`src/rtl/apb_master_bridge_if.sv`:
```
// Command, response and APB4 requester signals for apb_master_bridge.
// The master modport is the bridge's view; slave is the opposite side.
interface apb_master_bridge_if #(
    parameter int ADDR_W = 32,
    parameter int DATA_W = 32
);
    // Command channel
    logic                  cmd_valid;
    logic                  cmd_ready;
    logic                  cmd_write;
    logic [ADDR_W-1:0]     cmd_addr;
    logic [DATA_W-1:0]     cmd_wdata;
    logic [DATA_W/8-1:0]   cmd_wstrb;
    logic [2:0]            cmd_prot;

    // Response channel
    logic                  rsp_valid;
    logic                  rsp_ready;
    logic [DATA_W-1:0]     rsp_rdata;
    logic                  rsp_slverr;
    logic                  rsp_timeout;

    // APB4 bus
    logic [ADDR_W-1:0]     paddr;
    logic [2:0]            pprot;
    logic                  psel;
    logic                  penable;
    logic                  pwrite;
    logic [DATA_W-1:0]     pwdata;
    logic [DATA_W/8-1:0]   pwstrb;
    logic                  pready;
    logic [DATA_W-1:0]     prdata;
    logic                  pslverr;
    logic                  pwakeup;

    modport master (
        input  cmd_valid, cmd_write, cmd_addr, cmd_wdata, cmd_wstrb, cmd_prot,
        input  rsp_ready, pready, prdata, pslverr,
        output cmd_ready, rsp_valid, rsp_rdata, rsp_slverr, rsp_timeout,
        output paddr, pprot, psel, penable, pwrite, pwdata, pwstrb, pwakeup
    );

    modport slave (
        output cmd_valid, cmd_write, cmd_addr, cmd_wdata, cmd_wstrb, cmd_prot,
        output rsp_ready, pready, prdata, pslverr,
        input  cmd_ready, rsp_valid, rsp_rdata, rsp_slverr, rsp_timeout,
        input  paddr, pprot, psel, penable, pwrite, pwdata, pwstrb, pwakeup
    );
endinterface

```
`src/rtl/apb_master_bridge.sv`:
```
// APB4 requester: single read/write commands in, SETUP/ACCESS sequencing with
// pwakeup handling and a wait-state timeout, one response out per command.
module apb_master_bridge #(
    parameter int ADDR_W     = 32,
    parameter int DATA_W     = 32,
    parameter int WAKE_SETUP = 1,
    parameter int IDLE_HOLD  = 4,
    parameter int TIMEOUT    = 16
) (
    input  logic                pclk,
    input  logic                presetn,
    apb_master_bridge_if.master bus
);
    localparam int STRB_W  = DATA_W / 8;
    localparam int CNT_MAX = (TIMEOUT > WAKE_SETUP) ? TIMEOUT : WAKE_SETUP;
    localparam int CNT_W   = $clog2(CNT_MAX + 1);
    localparam int HOLD_W  = (IDLE_HOLD > 0) ? $clog2(IDLE_HOLD + 1) : 1;

    typedef enum logic [2:0] {
        ST_IDLE   = 3'd0,
        ST_WAKE   = 3'd1,
        ST_SETUP  = 3'd2,
        ST_ACCESS = 3'd3,
        ST_RESP   = 3'd4
    } state_t;

    state_t              r_state;
    state_t              w_state_nxt;
    logic [CNT_W-1:0]    r_cnt;       // WAKE length, then ACCESS wait count
    logic [HOLD_W-1:0]   r_hold;      // remaining IDLE cycles of pwakeup hold

    logic                r_cmd_ready;
    logic                r_psel;
    logic                r_penable;
    logic                r_pwakeup;
    logic                r_rsp_valid;
    logic                r_pwrite;
    logic [ADDR_W-1:0]   r_paddr;
    logic [2:0]          r_pprot;
    logic [DATA_W-1:0]   r_pwdata;
    logic [STRB_W-1:0]   r_pwstrb;
    logic [DATA_W-1:0]   r_rsp_rdata;
    logic                r_rsp_slverr;
    logic                r_rsp_timeout;

    logic                w_accept;
    logic                w_rsp_hs;
    logic                w_wake_done;
    logic                w_timeout_hit;
    logic                w_psel_nxt;
    logic                w_penable_nxt;
    logic                w_rsp_valid_nxt;
    logic                w_cmd_ready_nxt;
    logic                w_pwakeup_nxt;

    assign w_accept      = bus.cmd_valid && r_cmd_ready;
    assign w_rsp_hs      = r_rsp_valid && bus.rsp_ready;
    assign w_wake_done   = (r_cnt >= CNT_W'(WAKE_SETUP - 1));
    // Counter reaching TIMEOUT on this edge; pready high on the same edge wins.
    assign w_timeout_hit = (TIMEOUT != 0) && !bus.pready &&
                           ((r_cnt + CNT_W'(1)) == CNT_W'(TIMEOUT));

    // State register.
    always_ff @(posedge pclk or negedge presetn) begin
        if (!presetn) begin
            r_state <= ST_IDLE;
        end else begin
            r_state <= w_state_nxt;
        end
    end

    // Next-state decode.
    always_comb begin
        w_state_nxt = r_state;
        case (r_state)
            ST_IDLE: begin
                if (w_accept) begin
                    w_state_nxt = r_pwakeup ? ST_SETUP : ST_WAKE;
                end else begin
                    w_state_nxt = ST_IDLE;
                end
            end
            ST_WAKE: begin
                if (w_wake_done) begin
                    w_state_nxt = ST_SETUP;
                end else begin
                    w_state_nxt = ST_WAKE;
                end
            end
            ST_SETUP: begin
                w_state_nxt = ST_ACCESS;
            end
            ST_ACCESS: begin
                if (bus.pready || w_timeout_hit) begin
                    w_state_nxt = ST_RESP;
                end else begin
                    w_state_nxt = ST_ACCESS;
                end
            end
            ST_RESP: begin
                if (w_rsp_hs) begin
                    w_state_nxt = ST_IDLE;
                end else begin
                    w_state_nxt = ST_RESP;
                end
            end
            default: begin
                w_state_nxt = ST_IDLE;
            end
        endcase
    end

    // Output decode from the next state, so every output comes straight from a flop.
    always_comb begin
        w_psel_nxt      = (w_state_nxt == ST_SETUP) || (w_state_nxt == ST_ACCESS);
        w_penable_nxt   = (w_state_nxt == ST_ACCESS);
        w_rsp_valid_nxt = (w_state_nxt == ST_RESP);
        w_cmd_ready_nxt = (w_state_nxt == ST_IDLE);
        w_pwakeup_nxt   = 1'b1;
        if (w_state_nxt == ST_IDLE) begin
            if (r_state == ST_RESP) begin
                w_pwakeup_nxt = (IDLE_HOLD != 0);
            end else begin
                w_pwakeup_nxt = (r_hold > HOLD_W'(1));
            end
        end else begin
            w_pwakeup_nxt = 1'b1;
        end
    end

    // Registered control outputs.
    always_ff @(posedge pclk or negedge presetn) begin
        if (!presetn) begin
            r_cmd_ready <= 1'b1;
            r_psel      <= 1'b0;
            r_penable   <= 1'b0;
            r_rsp_valid <= 1'b0;
            r_pwakeup   <= 1'b0;
        end else begin
            r_cmd_ready <= w_cmd_ready_nxt;
            r_psel      <= w_psel_nxt;
            r_penable   <= w_penable_nxt;
            r_rsp_valid <= w_rsp_valid_nxt;
            r_pwakeup   <= w_pwakeup_nxt;
        end
    end

    // Wake/wait counter (cleared on every state change, saturating) and hold counter.
    always_ff @(posedge pclk or negedge presetn) begin
        if (!presetn) begin
            r_cnt  <= {CNT_W{1'b0}};
            r_hold <= {HOLD_W{1'b0}};
        end else begin
            if (w_state_nxt != r_state) begin
                r_cnt <= {CNT_W{1'b0}};
            end else if ((r_state == ST_WAKE) || ((r_state == ST_ACCESS) && !bus.pready)) begin
                if (r_cnt != {CNT_W{1'b1}}) begin
                    r_cnt <= r_cnt + CNT_W'(1);
                end
            end

            if ((r_state == ST_RESP) && w_rsp_hs) begin
                r_hold <= HOLD_W'(IDLE_HOLD);
            end else if (w_accept) begin
                r_hold <= {HOLD_W{1'b0}};
            end else if ((r_state == ST_IDLE) && (r_hold != {HOLD_W{1'b0}})) begin
                r_hold <= r_hold - HOLD_W'(1);
            end
        end
    end

    // Command capture onto the bus and response capture from the bus.
    always_ff @(posedge pclk or negedge presetn) begin
        if (!presetn) begin
            r_paddr       <= {ADDR_W{1'b0}};
            r_pprot       <= 3'b000;
            r_pwrite      <= 1'b0;
            r_pwdata      <= {DATA_W{1'b0}};
            r_pwstrb      <= {STRB_W{1'b0}};
            r_rsp_rdata   <= {DATA_W{1'b0}};
            r_rsp_slverr  <= 1'b0;
            r_rsp_timeout <= 1'b0;
        end else begin
            if (w_accept) begin
                r_paddr  <= bus.cmd_addr;
                r_pprot  <= bus.cmd_prot;
                r_pwrite <= bus.cmd_write;
                // Reads put all-zero data and strobes on the bus.
                r_pwdata <= bus.cmd_write ? bus.cmd_wdata : {DATA_W{1'b0}};
                r_pwstrb <= bus.cmd_write ? bus.cmd_wstrb : {STRB_W{1'b0}};
            end
            if (r_state == ST_ACCESS) begin
                if (bus.pready) begin
                    r_rsp_rdata   <= r_pwrite ? {DATA_W{1'b0}} : bus.prdata;
                    r_rsp_slverr  <= bus.pslverr;
                    r_rsp_timeout <= 1'b0;
                end else if (w_timeout_hit) begin
                    r_rsp_rdata   <= {DATA_W{1'b0}};
                    r_rsp_slverr  <= 1'b1;
                    r_rsp_timeout <= 1'b1;
                end
            end
        end
    end

    assign bus.cmd_ready   = r_cmd_ready;
    assign bus.psel        = r_psel;
    assign bus.penable     = r_penable;
    assign bus.pwakeup     = r_pwakeup;
    assign bus.pwrite      = r_pwrite;
    assign bus.paddr       = r_paddr;
    assign bus.pprot       = r_pprot;
    assign bus.pwdata      = r_pwdata;
    assign bus.pwstrb      = r_pwstrb;
    assign bus.rsp_valid   = r_rsp_valid;
    assign bus.rsp_rdata   = r_rsp_rdata;
    assign bus.rsp_slverr  = r_rsp_slverr;
    assign bus.rsp_timeout = r_rsp_timeout;
endmodule

```
`src/flat_wrapper.sv`:
```
// flat-port wrapper written by rule: the top's interface ports become plain ports
module apb_master_bridge_flat 
#(
    parameter int ADDR_W     = 32,
    parameter int DATA_W     = 32,
    parameter int WAKE_SETUP = 1,
    parameter int IDLE_HOLD  = 4,
    parameter int TIMEOUT    = 16
)
  (pclk, presetn, bus_cmd_valid, bus_cmd_write, bus_cmd_addr, bus_cmd_wdata, bus_cmd_wstrb, bus_cmd_prot, bus_rsp_ready, bus_pready, bus_prdata, bus_pslverr, bus_cmd_ready, bus_rsp_valid, bus_rsp_rdata, bus_rsp_slverr, bus_rsp_timeout, bus_paddr, bus_pprot, bus_psel, bus_penable, bus_pwrite, bus_pwdata, bus_pwstrb, bus_pwakeup);
  apb_master_bridge_if #(.ADDR_W(ADDR_W), .DATA_W(DATA_W)) bus_i ();
  input  logic pclk;
  input  logic presetn;
  input wire logic [$bits(bus_i.cmd_valid)-1:0] bus_cmd_valid;
  input wire logic [$bits(bus_i.cmd_write)-1:0] bus_cmd_write;
  input wire logic [$bits(bus_i.cmd_addr)-1:0] bus_cmd_addr;
  input wire logic [$bits(bus_i.cmd_wdata)-1:0] bus_cmd_wdata;
  input wire logic [$bits(bus_i.cmd_wstrb)-1:0] bus_cmd_wstrb;
  input wire logic [$bits(bus_i.cmd_prot)-1:0] bus_cmd_prot;
  input wire logic [$bits(bus_i.rsp_ready)-1:0] bus_rsp_ready;
  input wire logic [$bits(bus_i.pready)-1:0] bus_pready;
  input wire logic [$bits(bus_i.prdata)-1:0] bus_prdata;
  input wire logic [$bits(bus_i.pslverr)-1:0] bus_pslverr;
  output wire logic [$bits(bus_i.cmd_ready)-1:0] bus_cmd_ready;
  output wire logic [$bits(bus_i.rsp_valid)-1:0] bus_rsp_valid;
  output wire logic [$bits(bus_i.rsp_rdata)-1:0] bus_rsp_rdata;
  output wire logic [$bits(bus_i.rsp_slverr)-1:0] bus_rsp_slverr;
  output wire logic [$bits(bus_i.rsp_timeout)-1:0] bus_rsp_timeout;
  output wire logic [$bits(bus_i.paddr)-1:0] bus_paddr;
  output wire logic [$bits(bus_i.pprot)-1:0] bus_pprot;
  output wire logic [$bits(bus_i.psel)-1:0] bus_psel;
  output wire logic [$bits(bus_i.penable)-1:0] bus_penable;
  output wire logic [$bits(bus_i.pwrite)-1:0] bus_pwrite;
  output wire logic [$bits(bus_i.pwdata)-1:0] bus_pwdata;
  output wire logic [$bits(bus_i.pwstrb)-1:0] bus_pwstrb;
  output wire logic [$bits(bus_i.pwakeup)-1:0] bus_pwakeup;
  assign bus_i.cmd_valid = bus_cmd_valid;
  assign bus_i.cmd_write = bus_cmd_write;
  assign bus_i.cmd_addr = bus_cmd_addr;
  assign bus_i.cmd_wdata = bus_cmd_wdata;
  assign bus_i.cmd_wstrb = bus_cmd_wstrb;
  assign bus_i.cmd_prot = bus_cmd_prot;
  assign bus_i.rsp_ready = bus_rsp_ready;
  assign bus_i.pready = bus_pready;
  assign bus_i.prdata = bus_prdata;
  assign bus_i.pslverr = bus_pslverr;
  assign bus_cmd_ready = bus_i.cmd_ready;
  assign bus_rsp_valid = bus_i.rsp_valid;
  assign bus_rsp_rdata = bus_i.rsp_rdata;
  assign bus_rsp_slverr = bus_i.rsp_slverr;
  assign bus_rsp_timeout = bus_i.rsp_timeout;
  assign bus_paddr = bus_i.paddr;
  assign bus_pprot = bus_i.pprot;
  assign bus_psel = bus_i.psel;
  assign bus_penable = bus_i.penable;
  assign bus_pwrite = bus_i.pwrite;
  assign bus_pwdata = bus_i.pwdata;
  assign bus_pwstrb = bus_i.pwstrb;
  assign bus_pwakeup = bus_i.pwakeup;
  apb_master_bridge #(.ADDR_W(ADDR_W), .DATA_W(DATA_W), .WAKE_SETUP(WAKE_SETUP), .IDLE_HOLD(IDLE_HOLD), .TIMEOUT(TIMEOUT)) u_core (.pclk(pclk), .presetn(presetn), .bus(bus_i));
endmodule
```
`config.mk`:
```
export PLATFORM = ihp-sg13g2
export DESIGN_NAME = apb_master_bridge_flat
export DESIGN_NICKNAME = d
export VERILOG_FILES = /design/src/rtl/apb_master_bridge_if.sv /design/src/rtl/apb_master_bridge.sv /design/src/flat_wrapper.sv
export SDC_FILE = /design/constraint.sdc
export NUM_CORES = 1
export LEC_CHECK = 0
export BUFFER_PORTS_ARGS = -buffer_cell sg13g2_buf_1
export CAP_MARGIN = 20
export CORE_UTILIZATION = 40
export DETAILED_ROUTE_END_ITERATION = 8
export MAX_ROUTING_LAYER = Metal4
export PLACE_DENSITY = 0.79
export SYNTH_ARGS = -nofsm -noshare
export SYNTH_HDL_FRONTEND = slang
export SYNTH_SLANG_ARGS = --single-unit
```
`constraint.sdc`:
```
create_clock -name pclk -period 2.9 [get_ports pclk]
set_input_delay 0.29 -clock pclk [delete_from_list [all_inputs] [get_ports pclk]]
set_output_delay 0.29 -clock pclk [all_outputs]
set_load 0.05 [all_outputs]
```
Word level (Yosys, flattened, before mapping)
Cells that the tools add are included.

storage, ports and cells
  bits in registers = 122
  input port bits = 110
  output and inout port bits = 111
  word-level logic and storage cells = 69

cells by class
  add/subtract/negate cells = 2
  order comparisons = 1
  equal/unequal tests = 10
  mux-type cells = 21
  reduce and logical (&&, ||, !) cells = 19

operator list
  operator                                                               number
  32-bit two-way mux                                                     4
  3-bit two-way mux                                                      6
  5-bit two-way mux                                                      3
  3-bit case mux with 5 select lines                                     1
  3-bit by 2-bit == test with 1-bit output (second input constant)       4
  3-bit == test (second input constant)                                  2
  1-bit logical AND                                                      6
  3-bit logical NOT                                                      2
  2-bit nonzero test                                                     3
  3-bit nonzero test                                                     2
  5-bit by 1-bit adder with 5-bit output (second input constant)         1
  5-bit == test (second input constant)                                  1
  1-bit two-way mux                                                      5
  5-bit inequality test (second input constant)                          1
  4-bit two-way mux                                                      1
  2-bit AND reduction                                                    2
  3-bit by 1-bit == test with 1-bit output (second input constant)       1
  3-bit by 1-bit > comparator with 1-bit output (second input constant)  1
  1-bit logical OR                                                       3
  3-bit inequality test                                                  1
  3-bit by 1-bit subtractor with 3-bit output (second input constant)    1
  2-bit two-way mux                                                      1
  1-bit logical NOT                                                      1

Longest topological paths before layout
Gate-level depths: netlist of run 1.

  depth after elaboration = 9
  gate-level depth with buffers = 8
  mapped depth without buffers = 4

Worst setup path after synthesis of run 1
OpenSTA, ideal clock, no wires.

  path kind = flip-flop to flip-flop
  from = register u_core.r_state[1]
  to = register u_core.r_rsp_rdata[10], in the netlist u_core.bus.rsp_rdata[10]
  setup time = 0.126 ns
  arrival = 0.990 ns
  required time = 2.774 ns
  slack = 1.784 ns
  cell stages (with the launch flop) = 9
  path buffers = 4
  clock period less this slack = 1.116 ns
  cells stage by stage = dfrbpq_1 buf_8 nand3b_1 buf_4 nor2_2 nand2b_2 buf_4 buf_8 o21ai_1

on the way
  word-level cells in the longest chain between the ends = 2

ends and longest elaborated chain
  item                                      line                      source
  from (decl)                               apb_master_bridge.sv:27   state_t r_state;
  from (signal assigned)                    apb_master_bridge.sv:68   r_state <= w_state_nxt;
  3-bit by 2-bit == test with 1-bit output  apb_master_bridge.sv:192  if (r_state == ST_ACCESS) begin
  2-bit AND reduction (no line)             n/a
  to (signal assigned)                      apb_master_bridge.sv:180  r_rsp_rdata <= {DATA_W{1'b0}};
  to (signal assigned)                      apb_master_bridge.sv:194  r_rsp_rdata <= r_pwrite ? {DATA_W{1'b0}} : bus.prdata;
  to (signal assigned)                      apb_master_bridge.sv:198  r_rsp_rdata <= {DATA_W{1'b0}};
  to (decl)                                 apb_master_bridge.sv:42   logic [DATA_W-1:0] r_rsp_rdata;

Every way passes these cells.
A chain may end at the register's enable or synchronous reset.

Final worst setup path of run 1
  from = register u_core.r_cmd_ready, in the netlist u_core.bus.cmd_ready
  to = register u_core.r_pprot[1], in the netlist u_core.bus.pprot[1]

on the way
  word-level cells in the longest chain between the ends = 1

ends and longest elaborated chain
  item                    line                      source
  from (decl)             apb_master_bridge.sv:32   logic r_cmd_ready;
  from (signal assigned)  apb_master_bridge.sv:140  r_cmd_ready <= w_cmd_ready_nxt;
  1-bit logical AND       apb_master_bridge.sv:56   assign w_accept = bus.cmd_valid && r_cmd_ready;
  to (signal assigned)    apb_master_bridge.sv:186  r_pprot <= bus.cmd_prot;
  to (decl)               apb_master_bridge.sv:39   logic [2:0] r_pprot;

Every way passes these cells.

==> results.json, run 1 <==
{
  "fp.dieW_um": 187,
  "postRouteAntennaNets": 0,
  "fill_cells": 1195,
  "start_util_pct": 41.4,
  "post-route-period-util_pct": 47.6,
  "yosysSeqAreaShare_pct": 63.5,
  "maxCapViolCount": 0,
  "clock.fmax_mhz": 724,
  "cts_max_path_buffers": 3,
  "hold_end": "u_core.bus.rsp_rdata[6]",
  "drt-total-wl_um": 21100,
  "wl_per_cell_um": 27.1,
  "drt_pass1_iterations": 4,
  "yosys-top-cells-area": "dfrbpq_1 (64%), o21ai_1 (10%), mux2_1 (7.1%), inv_1 (4.5%), nand3_1 (3.8%)",
  "avgSynthCellArea_um2": 19.5,
  "yosysTopAreaCellShare_pct": 63.5,
  "h-tree-depth": 5,
  "yosys_warnings": 1,
  "grt_remaining_overflow": 0,
  "slew_headroom_pct": 86.2,
  "die-area_um2": 35000,
  "core.rowCount": 39,
  "synth_nets": 584,
  "setup-violations-final": 0,
  "p_leak_nw": 707,
  "setup_tns_ps": 0,
  "cts.sinks": 120,
  "dominantRegCellSynth": "dfrbpq_1",
  "critPathRequiredTime_ps": 3150,
  "synth_top_area_cell": "dfrbpq_1",
  "root_buffer": "buf_8",
  "power_density_nw_per_um2": 646,
  "rsz0062_at_grt": "no",
  "ir_worst_vdd_mv": 4.44,
  "grt_max_degree": 17,
  "netlist_area_um2": 9250,
  "layout.nets": 884,
  "crit_path_start_kind": "flip-flop",
  "worstReg2RegStart": "u_core.bus.cmd_ready",
  "drive_above_1_share_pct": 6.92,
  "end_kind": "flip-flop",
  "r2r_slack_ps": 1520,
  "cts_buffers": 49,
  "place_inst": 723,
  "drv_slew": 0,
  "core_um2": 22400,
  "run_status": "finished, violations left",
  "place.gp.congestion": 0.763,
  "violations": "fanout limit",
  "path_max_fanout": 8,
  "die_y_um": 187,
  "synthCells": 474,
  "ys_ff_latch": 120,
  "grt_pass1_wl_um": 31300,
  "diodes": 0,
  "cts_tree": "built",
  "r2r-end": "u_core.bus.pprot[1]",
  "reg2regPathDepth": 5,
  "holdCritStartpoint": "bus_prdata[6]",
  "grt_pass1_vias": 4716,
  "clkTransAtPathRegs_ps": 20,
  "cts_hold_buf": 0,
  "antenna_found_initial": 0,
  "post-dp-hpwl_um": 17000,
  "crit_type": "flip-flop to flip-flop",
  "skew_ps": 15.4,
  "post_cts_resized": 0,
  "boundaryPins": 221,
  "hold_path_depth": 3,
  "area_delta_synth_final_pct": 35.0,
  "nWellTaps": 0,
  "arrival_ps": 1630,
  "drc_errors": 0,
  "finalNonFillerCells": 780,
  "drv_fanout": 1,
  "min_path_type": "input pin to flip-flop",
  "vias": 4186,
  "finalCriticalPeriod_ps": 1380,
  "hold_violations": 0,
  "port_buffers": 220,
  "drt_iter0_markers": 190,
  "ys_types": 30,
  "clk_latency_ps": 370,
  "tightest_slew_ps": 346,
  "viasPerCell": 5.37,
  "postCtsSetupBuffers": 0,
  "grt_usage_pct": 11.1
}
==> power breakdown <==
part,total (mW),internal [mW],switching (mW)
Sequential,3.48,3.22,0.262
Clock,2.26,1.64,0.622
Combinational,2.32,0.601,1.72
Total,8.07,5.46,2.60
==> synth_stat cells, types with 3 or more instances <==
master    instances
buf_4             3
and2_1            5
dfrbpq_1        120
inv_1            77
nor2_1           10
buf_8             5
a21oi_1           6
nor4_1            4
o21ai_1         107
buf_1            12
mux2_1           36
nand2_1           9
nand2b_1          3
buf_2             9
or2_1             4
a22oi_1           3
nand3_1          39
nor3_1            5
==> metrics by stage <==
stage | total power [mW] | hold slack, ps | instance area [µm²] | setup slack [ps] | utilization (%)
after floorplan | 5.20 | 294 | 9250 | 1780 | -
after global placement | 5.79 | 276 | 10900 | 1300 | 48.9
after detailed placement | 5.84 | 284 | 10900 | 1270 | 48.9
after CTS | 8.12 | 74.3 | 12500 | 1490 | 55.9
after global routing | 8.39 | 47.7 | 12500 | 1430 | 55.9
final | 8.07 | 86.9 | 12500 | 1520 | 55.9
==> layout make-up <==
cell class,count,area (µm²),share of cell area [%]
flip-flops and latches,120,5880,47.1
repair buffers,278,2020,16.2
clock buffers,49,1500,12.0
inverters,77,419,3.36
multi-input cells,248,2620,21.0
clock inverters,8,43.5,0.349
==> layout by cell type (no fill, tap or decap) <==
| cell | instances |
|---|---|
| nand2b_1 | 3 |
| a221oi_1 | 2 |
| nor2_1 | 10 |
| nor2_2 | 1 |
| nor2b_1 | 2 |
| nor4_2 | 1 |
| or2_1 | 4 |
| inv_1 | 85 |
| nand4_1 | 2 |
| nand3_1 | 39 |
| nor3_1 | 5 |
| o21ai_1 | 107 |
| nand3b_1 | 2 |
| buf_1 | 277 |
| a21o_1 | 1 |
| buf_8 | 33 |
| dfrbpq_1 | 120 |
| and2_1 | 5 |
| or3_1 | 1 |
| buf_2 | 1 |
| nand2_1 | 9 |
| a21oi_1 | 6 |
| and4_1 | 2 |
| nor4_1 | 4 |
| a21oi_2 | 1 |
| and3_1 | 1 |
| buf_16 | 16 |
| nand2b_2 | 1 |
| mux2_1 | 36 |
| a22oi_1 | 3 |
==> per-layer routing <==
layer / track usage, % / vias to the layer above / wire [µm]
Metal1: - / 2291 / -
Metal2: 17.5 / 1863 / 10200
Metal3: 14.7 / 32 / 10800
Metal4: 0 / 0 / 141
Metal5: - / - / 0
==> logic make-up after synthesis <==
| family | count (synthesis) | synth area share [%] |
|---|---|---|
| muxes | 36 | 7.06 |
| and+or+nand+nor | 92 | 9.26 |
| buffers and inverters | 106 | 8.10 |
| DFF | 120 | 63.5 |
| AOI/OAI and AO/OA | 120 | 12.0 |
==> worst max-delay path: stages (launching register included) <==
cell and delay (ps):
dfrbpq_1 180, nor2b_1 280, buf_1 230, buf_1 150
buf_1 220, mux2_1 210
==> worst max path at each step <==
| stage | start | endpoint | slack (ps) | cells after the start |
|---|---|---|---|---|
| after floorplan | u_core.r_state[1] | u_core.bus.rsp_rdata[10] | 1780 | 8 |
| after global placement | bus_cmd_valid | u_core.bus.paddr[0] | 1300 | 6 |
| after detailed placement | bus_cmd_valid | u_core.bus.pprot[1] | 1270 | 6 |
| after CTS | u_core.bus.cmd_ready | u_core.bus.paddr[25] | 1490 | 5 |
| after global routing | u_core.bus.cmd_ready | u_core.bus.paddr[2] | 1430 | 5 |
| final | u_core.bus.cmd_ready | u_core.bus.pprot[1] | 1520 | 5 |
==> registers in the layout, summed over array words and instances (netlist names), 2 cells and up <==
signal                cells
u_core.bus.paddr         32
u_core.bus.pwdata        32
u_core.bus.rsp_rdata     32
u_core.r_cnt              5
u_core.bus.pwstrb         4
u_core.bus.pprot          3
u_core.r_hold             3
u_core.r_state            2
Power figures use the tool's default switching activity.
==> run 2, diff against run 1 <==
--- a/config.mk
+++ b/config.mk
@@ -10,7 +10,7 @@
 export CORE_UTILIZATION = 40
 export DETAILED_ROUTE_END_ITERATION = 8
 export MAX_ROUTING_LAYER = Metal4
-export PLACE_DENSITY = 0.79
+export PLACE_DENSITY = 0.82
 export SYNTH_ARGS = -nofsm -noshare
 export SYNTH_HDL_FRONTEND = slang
 export SYNTH_SLANG_ARGS = --single-unit
==> constraint.sdc (replaced) <==
create_clock -name pclk -period 1.22 [get_ports pclk]
set_input_delay 0.122 -clock pclk [delete_from_list [all_inputs] [get_ports pclk]]
set_output_delay 0.122 -clock pclk [all_outputs]
set_load 0.05 [all_outputs]
==> run 2 against run 1 <==
  * The flow still finishes with violations (fanout limit)
  * Sequential power up 140%
  * Clock-buffer cell count stayed put
  * Register-to-register slack got worse by 1400 ps
  * Setup slack lost 1400 ps
  * Largest power group unchanged
  * Die area did not move
  * Sequential share of layout area is 6.3 points lower
  * Maximum frequency grew 21%
  * Critical endpoint is now u_core.bus.rsp_rdata[13]
  * Power rose by 150%
  * Final cell count grew 15%
==> results.json, run 2 (same netlist as run 1, synthesis figures left out) <==
{
  "drt-total-wl_um": 27700,
  "violations": "fanout limit",
  "place.gp.congestion": 0.747,
  "final_area_um2": 14400,
  "final_common_cell": "buf_1",
  "crit_start": "u_core.r_state[1]",
  "slew_headroom_pct": 87.0,
  "die_y_um": 187,
  "diodes": 0,
  "maxCapViolCount": 0,
  "place_inst": 732,
  "cts_tree": "built",
  "finalCriticalPeriod_ps": 1140,
  "cts.sinks": 120,
  "boundaryPins": 221,
  "path_max_fanout": 8,
  "run_status": "finished, violations left",
  "grt_remaining_overflow": 0,
  "wl_per_cell_um": 30.8,
  "wl_metal2_um": 15100,
  "p_leak_nw": 648,
  "finalNonFillerCells": 898,
  "post-route-period-util_pct": 93.6,
  "total_power_mw": 19.8,
  "drt_pass1_iterations": 4,
  "critPathRequiredTime_ps": 1450,
  "cp_top_family": "buffers and inverters",
  "holdCritStartpoint": "bus_rsp_ready",
  "clk_latency_ps": 370,
  "post-place-ws_ps": 93.0,
  "end_kind": "flip-flop",
  "antenna_found_initial": 0,
  "r2r_slack_ps": 80,
  "layout.nets": 1002,
  "vias": 5245,
  "worst_path_largest_cell_delay_ps": 230,
  "r2r-end": "u_core.bus.rsp_rdata[13]",
  "crit_type": "flip-flop to flip-flop",
  "clock.fmax_mhz": 876,
  "core.rowCount": 39,
  "port_buffers": 220,
  "drv_slew": 0,
  "viasPerCell": 5.84,
  "drive_above_1_share_pct": 8.69,
  "setup-violations-final": 0,
  "dpl_cell_area_um2": 11100,
  "postRouteAntennaNets": 0,
  "clkTransAtPathRegs_ps": 20,
  "skew_ps": 9.91,
  "nWellTaps": 0,
  "slowest_stage": "dfrbpq_1",
  "reg2regPathDepth": 5,
  "cts_max_path_buffers": 3,
  "worst-path-stages": 5,
  "worstReg2RegStart": "u_core.r_state[1]",
  "setup_slack_ps": 78.4,
  "dr_wl_metal4_um": 1470,
  "crit_path_start_kind": "flip-flop",
  "min_path_type": "input pin to flip-flop",
  "fp.dieW_um": 187,
  "grt_usage_pct": 14.4,
  "drv_fanout": 1,
  "root_buffer": "buf_8",
  "power_density_nw_per_um2": 1370,
  "drc_errors": 0,
  "start_util_pct": 41.4,
  "crit_buf_inv": 2,
  "drt_iter0_markers": 338,
  "tightest_slew_ps": 325,
  "h-tree-depth": 5,
  "cts_buffers": 49,
  "post-dp-hpwl_um": 17000,
  "final_cell_mix": "buf_1 (268), dfrbpq_1 (119), o21ai_1 (107), dlygate4sd3_1 (104), inv_1 (85)",
  "arrival_ps": 1370,
  "path_cells": "nand3b_1 -> buf_1 -> buf_1 -> o21ai_1 -> o21ai_1",
  "ir_worst_vdd_mv": 11.1,
  "hold_violations": 0,
  "grt_max_degree": 17,
  "crit_path_end": "u_core.bus.rsp_rdata[13]",
  "die-area_um2": 35000,
  "grt_pass1_wl_um": 40000,
  "grt_pass1_vias": 5198,
  "area_delta_synth_final_pct": 56.0,
  "routed-wl-metal3_um": 11100,
  "core_um2": 22400
}
run 2: repair_timing:
item,CTS,global route
endpoints found under the setup margin,1,14
hold endpoints to repair,104,0
pin swaps,0,1
hold buffers,104,0
gates cloned,0,0
setup buffers,0,5
gates resized for setup,1,4
run 2: worst min-delay path by stage:
stage / endpoint / slack [ps] / depth (start not counted)
final: u_core.r_hold[2] / 30 / 3
after CTS: u_core.r_hold[2] / 10 / 3
after floorplan: u_core.bus.cmd_ready / 220 / 0
after detailed placement: u_core.bus.rsp_rdata[20] / 280 / 2
after global placement: u_core.bus.rsp_rdata[17] / 280 / 2
after global routing: u_core.r_hold[2] / 20 / 3
run 2: routing by layer:
| metal | vias to the layer above | GRT usage [%] | part of all wire [%] |
|---|---|---|---|
| Metal2 | 2483 | 27.2 | 54 |
| Metal4 | 0 | 1.23 | 5.3 |
| Metal1 | 2527 | - | - |
| Metal3 | 235 | 14.6 | 40 |
| Metal5 | - | - | 0 |
run 2: layout make-up:
class	count	area (µm²)
clock buffers	49	1500
repair buffers	396	3960
inverters	77	419
clock inverters	8	43.5
fillers	974	7930
multi-input cells	248	2620
flip-flops and latches	120	5880
run 2: through the flow:
step,setup TNS (ps),hold slack [ps],utilization [%]
after floorplan,0,219,-
after global placement,0,278,49.8
after detailed placement,0,282,49.8
after CTS,0,14.8,64.3
after global routing,-4.72,21.8,64.5
final,0,32.1,64.5
run 2: power breakdown:
part | internal (mW) | switching, mW | total (mW)
registers | 7.66 | 0.659 | 8.32
clock network | 3.90 | 1.55 | 5.45
logic | 1.70 | 4.30 | 6.00
run 2: worst reg2reg max path: stages (launching register included):
cell,delay (ps)
dfrbpq_1,230
nand3b_1,150
buf_1,170
buf_1,190
o21ai_1,170
o21ai_1,100
==> run 3, diff against run 2 <==
--- a/config.mk
+++ b/config.mk
@@ -8,7 +8,9 @@
 export BUFFER_PORTS_ARGS = -buffer_cell sg13g2_buf_1
 export CAP_MARGIN = 20
 export CORE_UTILIZATION = 40
+export CTS_BUF_LIST = sg13g2_buf_8
 export DETAILED_ROUTE_END_ITERATION = 8
+export GPL_TIMING_DRIVEN = 0
 export MAX_ROUTING_LAYER = Metal4
 export PLACE_DENSITY = 0.82
 export SYNTH_ARGS = -nofsm -noshare
==> run 3 against run 2 <==
  * The flow still finishes with violations (fanout limit)
  * Sequential cell count unchanged
  * Setup slack worse by 44 ps
  * Register-to-register slack worse by 40 ps
  * Global-route usage down 0.81 points
  * Sequential power down 0.5%
  * Cell area down 3.4%
  * Clock skew down 5.1 ps
  * Die area unchanged
  * Maximum frequency down 3.7%
  * Critical path depth up 5
  * Final cell count down 1.1%
  * Wire length down 2.8%
  * Critical path type unchanged
  * Largest power group unchanged
==> results.json, run 3 (same netlist as run 1, synthesis figures left out) <==
{
  "run_status": "finished, violations left",
  "violations": "fanout limit",
  "place.gp.congestion": 0.740,
  "power_frac_seq_pct": 44.0,
  "antenna_found_initial": 0,
  "path_max_fanout": 8,
  "drv_slew": 0,
  "wl_per_cell_um": 30.3,
  "finalNonFillerCells": 888,
  "hold_path_depth": 3,
  "boundaryPins": 221,
  "grt_pass1_vias": 5126,
  "post-route-period-util_pct": 97.2,
  "power_density_nw_per_um2": 1350,
  "port_buffers": 219,
  "hold_end": "u_core.bus.pwdata[18]",
  "h-tree-depth": 5,
  "arrival_ps": 1330,
  "tightest_slew_ps": 307,
  "routed-wl-metal3_um": 11200,
  "grt_usage_pct": 13.6,
  "final_util_pct": 62.3,
  "slew_headroom_pct": 87.8,
  "hold_violations": 0,
  "wl_metal2_um": 14400,
  "die-area_um2": 35000,
  "total_power_mw": 18.8,
  "drt-total-wl_um": 26900,
  "grt_remaining_overflow": 0,
  "intPower_mw": 12.5,
  "place_inst": 742,
  "drt_iter0_markers": 302,
  "rsz0062_at_grt": "yes",
  "skew_ps": 4.80,
  "grt_max_degree": 17,
  "viasPerCell": 5.78,
  "end_kind": "flip-flop",
  "pwr-share-comb_pct": 33.3,
  "core_um2": 22400,
  "holdCritStartpoint": "bus_cmd_wdata[18]",
  "reg2regPathDepth": 10,
  "clock.fmax_mhz": 843,
  "setup-violations-final": 0,
  "p_leak_nw": 661,
  "cts.sinks": 120,
  "dr_wl_metal4_um": 1260,
  "post-dp-hpwl_um": 18100,
  "diodes": 0,
  "switching_share_pct": 33.7,
  "cp_top_family": "buffers and inverters",
  "setup_tns_ps": 0,
  "crit_type": "flip-flop to flip-flop",
  "cts_max_path_buffers": 3,
  "nWellTaps": 0,
  "postRouteAntennaNets": 0,
  "clkTransAtPathRegs_ps": 20,
  "path_cells": "buf_8 -> buf_8 -> nand3b_1 -> buf_4 -> nor2_2 -> nand2b_2 -> buf_8 -> buf_8 -> buf_16 -> o21ai_1",
  "die_y_um": 187,
  "p_switching_mw": 6.34,
  "clkPwrFrac_pct": 22.8,
  "maxCapViolCount": 0,
  "vias": 5131,
  "layout.nets": 992,
  "fp.dieW_um": 187,
  "drt_pass1_iterations": 4,
  "root_buffer": "buf_8",
  "finalCriticalPeriod_ps": 1190,
  "start_util_pct": 41.4,
  "final_cell_mix": "buf_1 (270), dfrbpq_1 (116), o21ai_1 (107), inv_1 (85), dlygate4sd3_1 (77)",
  "worstReg2RegStart": "u_core.bus.rsp_valid",
  "crit_top_cell": "buf_8",
  "cts_tree": "built",
  "ir_worst_vdd_mv": 13.8,
  "final_common_cell": "buf_1",
  "critPathRequiredTime_ps": 1370,
  "r2r-end": "u_core.bus.rsp_rdata[29]",
  "min_path_type": "input pin to flip-flop",
  "r2r_slack_ps": 30,
  "clk_latency_ps": 300,
  "crit_buf_inv": 6,
  "drive_above_1_share_pct": 10.9,
  "crit_path_start_kind": "flip-flop",
  "drv_fanout": 1,
  "core.rowCount": 39,
  "drc_errors": 0,
  "cts_buffers": 49,
  "slowest_stage": "dfrbpq_2",
  "grt_pass1_wl_um": 38000,
  "area_delta_synth_final_pct": 50.6,
  "worst_path_largest_cell_delay_ps": 180,
  "maxUsedRoutingLayer": "Metal4"
}
-- run 3: worst register-to-register path: stages (launching register included) --
cell and delay [ps]:
dfrbpq_2 180, buf_8 80, buf_8 80, nand3b_1 100
buf_4 100, nor2_2 70, nand2b_2 60, buf_8 90
buf_8 80, buf_16 70, o21ai_1 120
-- run 3: timing repair --
item	CTS	global route
hold buffers	63	14
endpoints found under the setup margin	77	46
hold endpoints to repair	63	14
resized for setup	21	20
setup buffers	6	7
pin swaps	5	7
-- run 3: power groups by stage --
stage / Combinational (mW) / Clock [mW] / Sequential [mW]
after CTS: 6.05 / 4.31 / 8.25
after global routing: 6.61 / 4.51 / 8.41
after floorplan: 1.63 / 0 / 10.7
after detailed placement: 5.83 / 0 / 8.24
after global placement: 5.60 / 0 / 8.25
final: 6.27 / 4.29 / 8.28
-- run 3: stage by stage --
| step | worst slack [ps] | hold WS, ps | instance area, µm² |
|---|---|---|---|
| after floorplan | 104 | 219 | 9250 |
| after global placement | -1950 | 278 | 10800 |
| after detailed placement | -501 | 284 | 11200 |
| after CTS | 1.22 | 0.154 | 13600 |
| after global routing | -37.9 | 0.182 | 13900 |
| final | 34.0 | 20.0 | 13900 |
-- run 3: routing by layer --
layer / track usage, % / vias up
Metal1: - / 2516
Metal2: 25.1 / 2431
Metal3: 14.6 / 184
Metal4: 0.655 / 0
Metal5: - / -
-- run 3: cell type report --
type,count,area [µm²]
Fill cell,1028,8420
Buffer,28,334
Multi-Input combinational cell,248,2630
Clock inverter,8,43.5
Clock buffer,49,1160
Inverter,77,419
Timing Repair Buffer,358,3470
Sequential cell,120,5890
-- run 3: worst max-delay path by stage --
| stage | cells after the start | end | from |
|---|---|---|---|
| after global routing | 10 | u_core.bus.rsp_rdata[29] | u_core.bus.rsp_valid |
| after CTS | 6 | u_core.bus.rsp_rdata[29] | u_core.r_cnt[2] |
| after detailed placement | 9 | u_core.bus.pwstrb[2] | bus_cmd_valid |
| after floorplan | 8 | u_core.bus.rsp_rdata[10] | u_core.r_state[1] |
| final | 10 | u_core.bus.rsp_rdata[29] | u_core.bus.rsp_valid |
| after global placement | 1 | u_core.bus.paddr[20] | presetn |
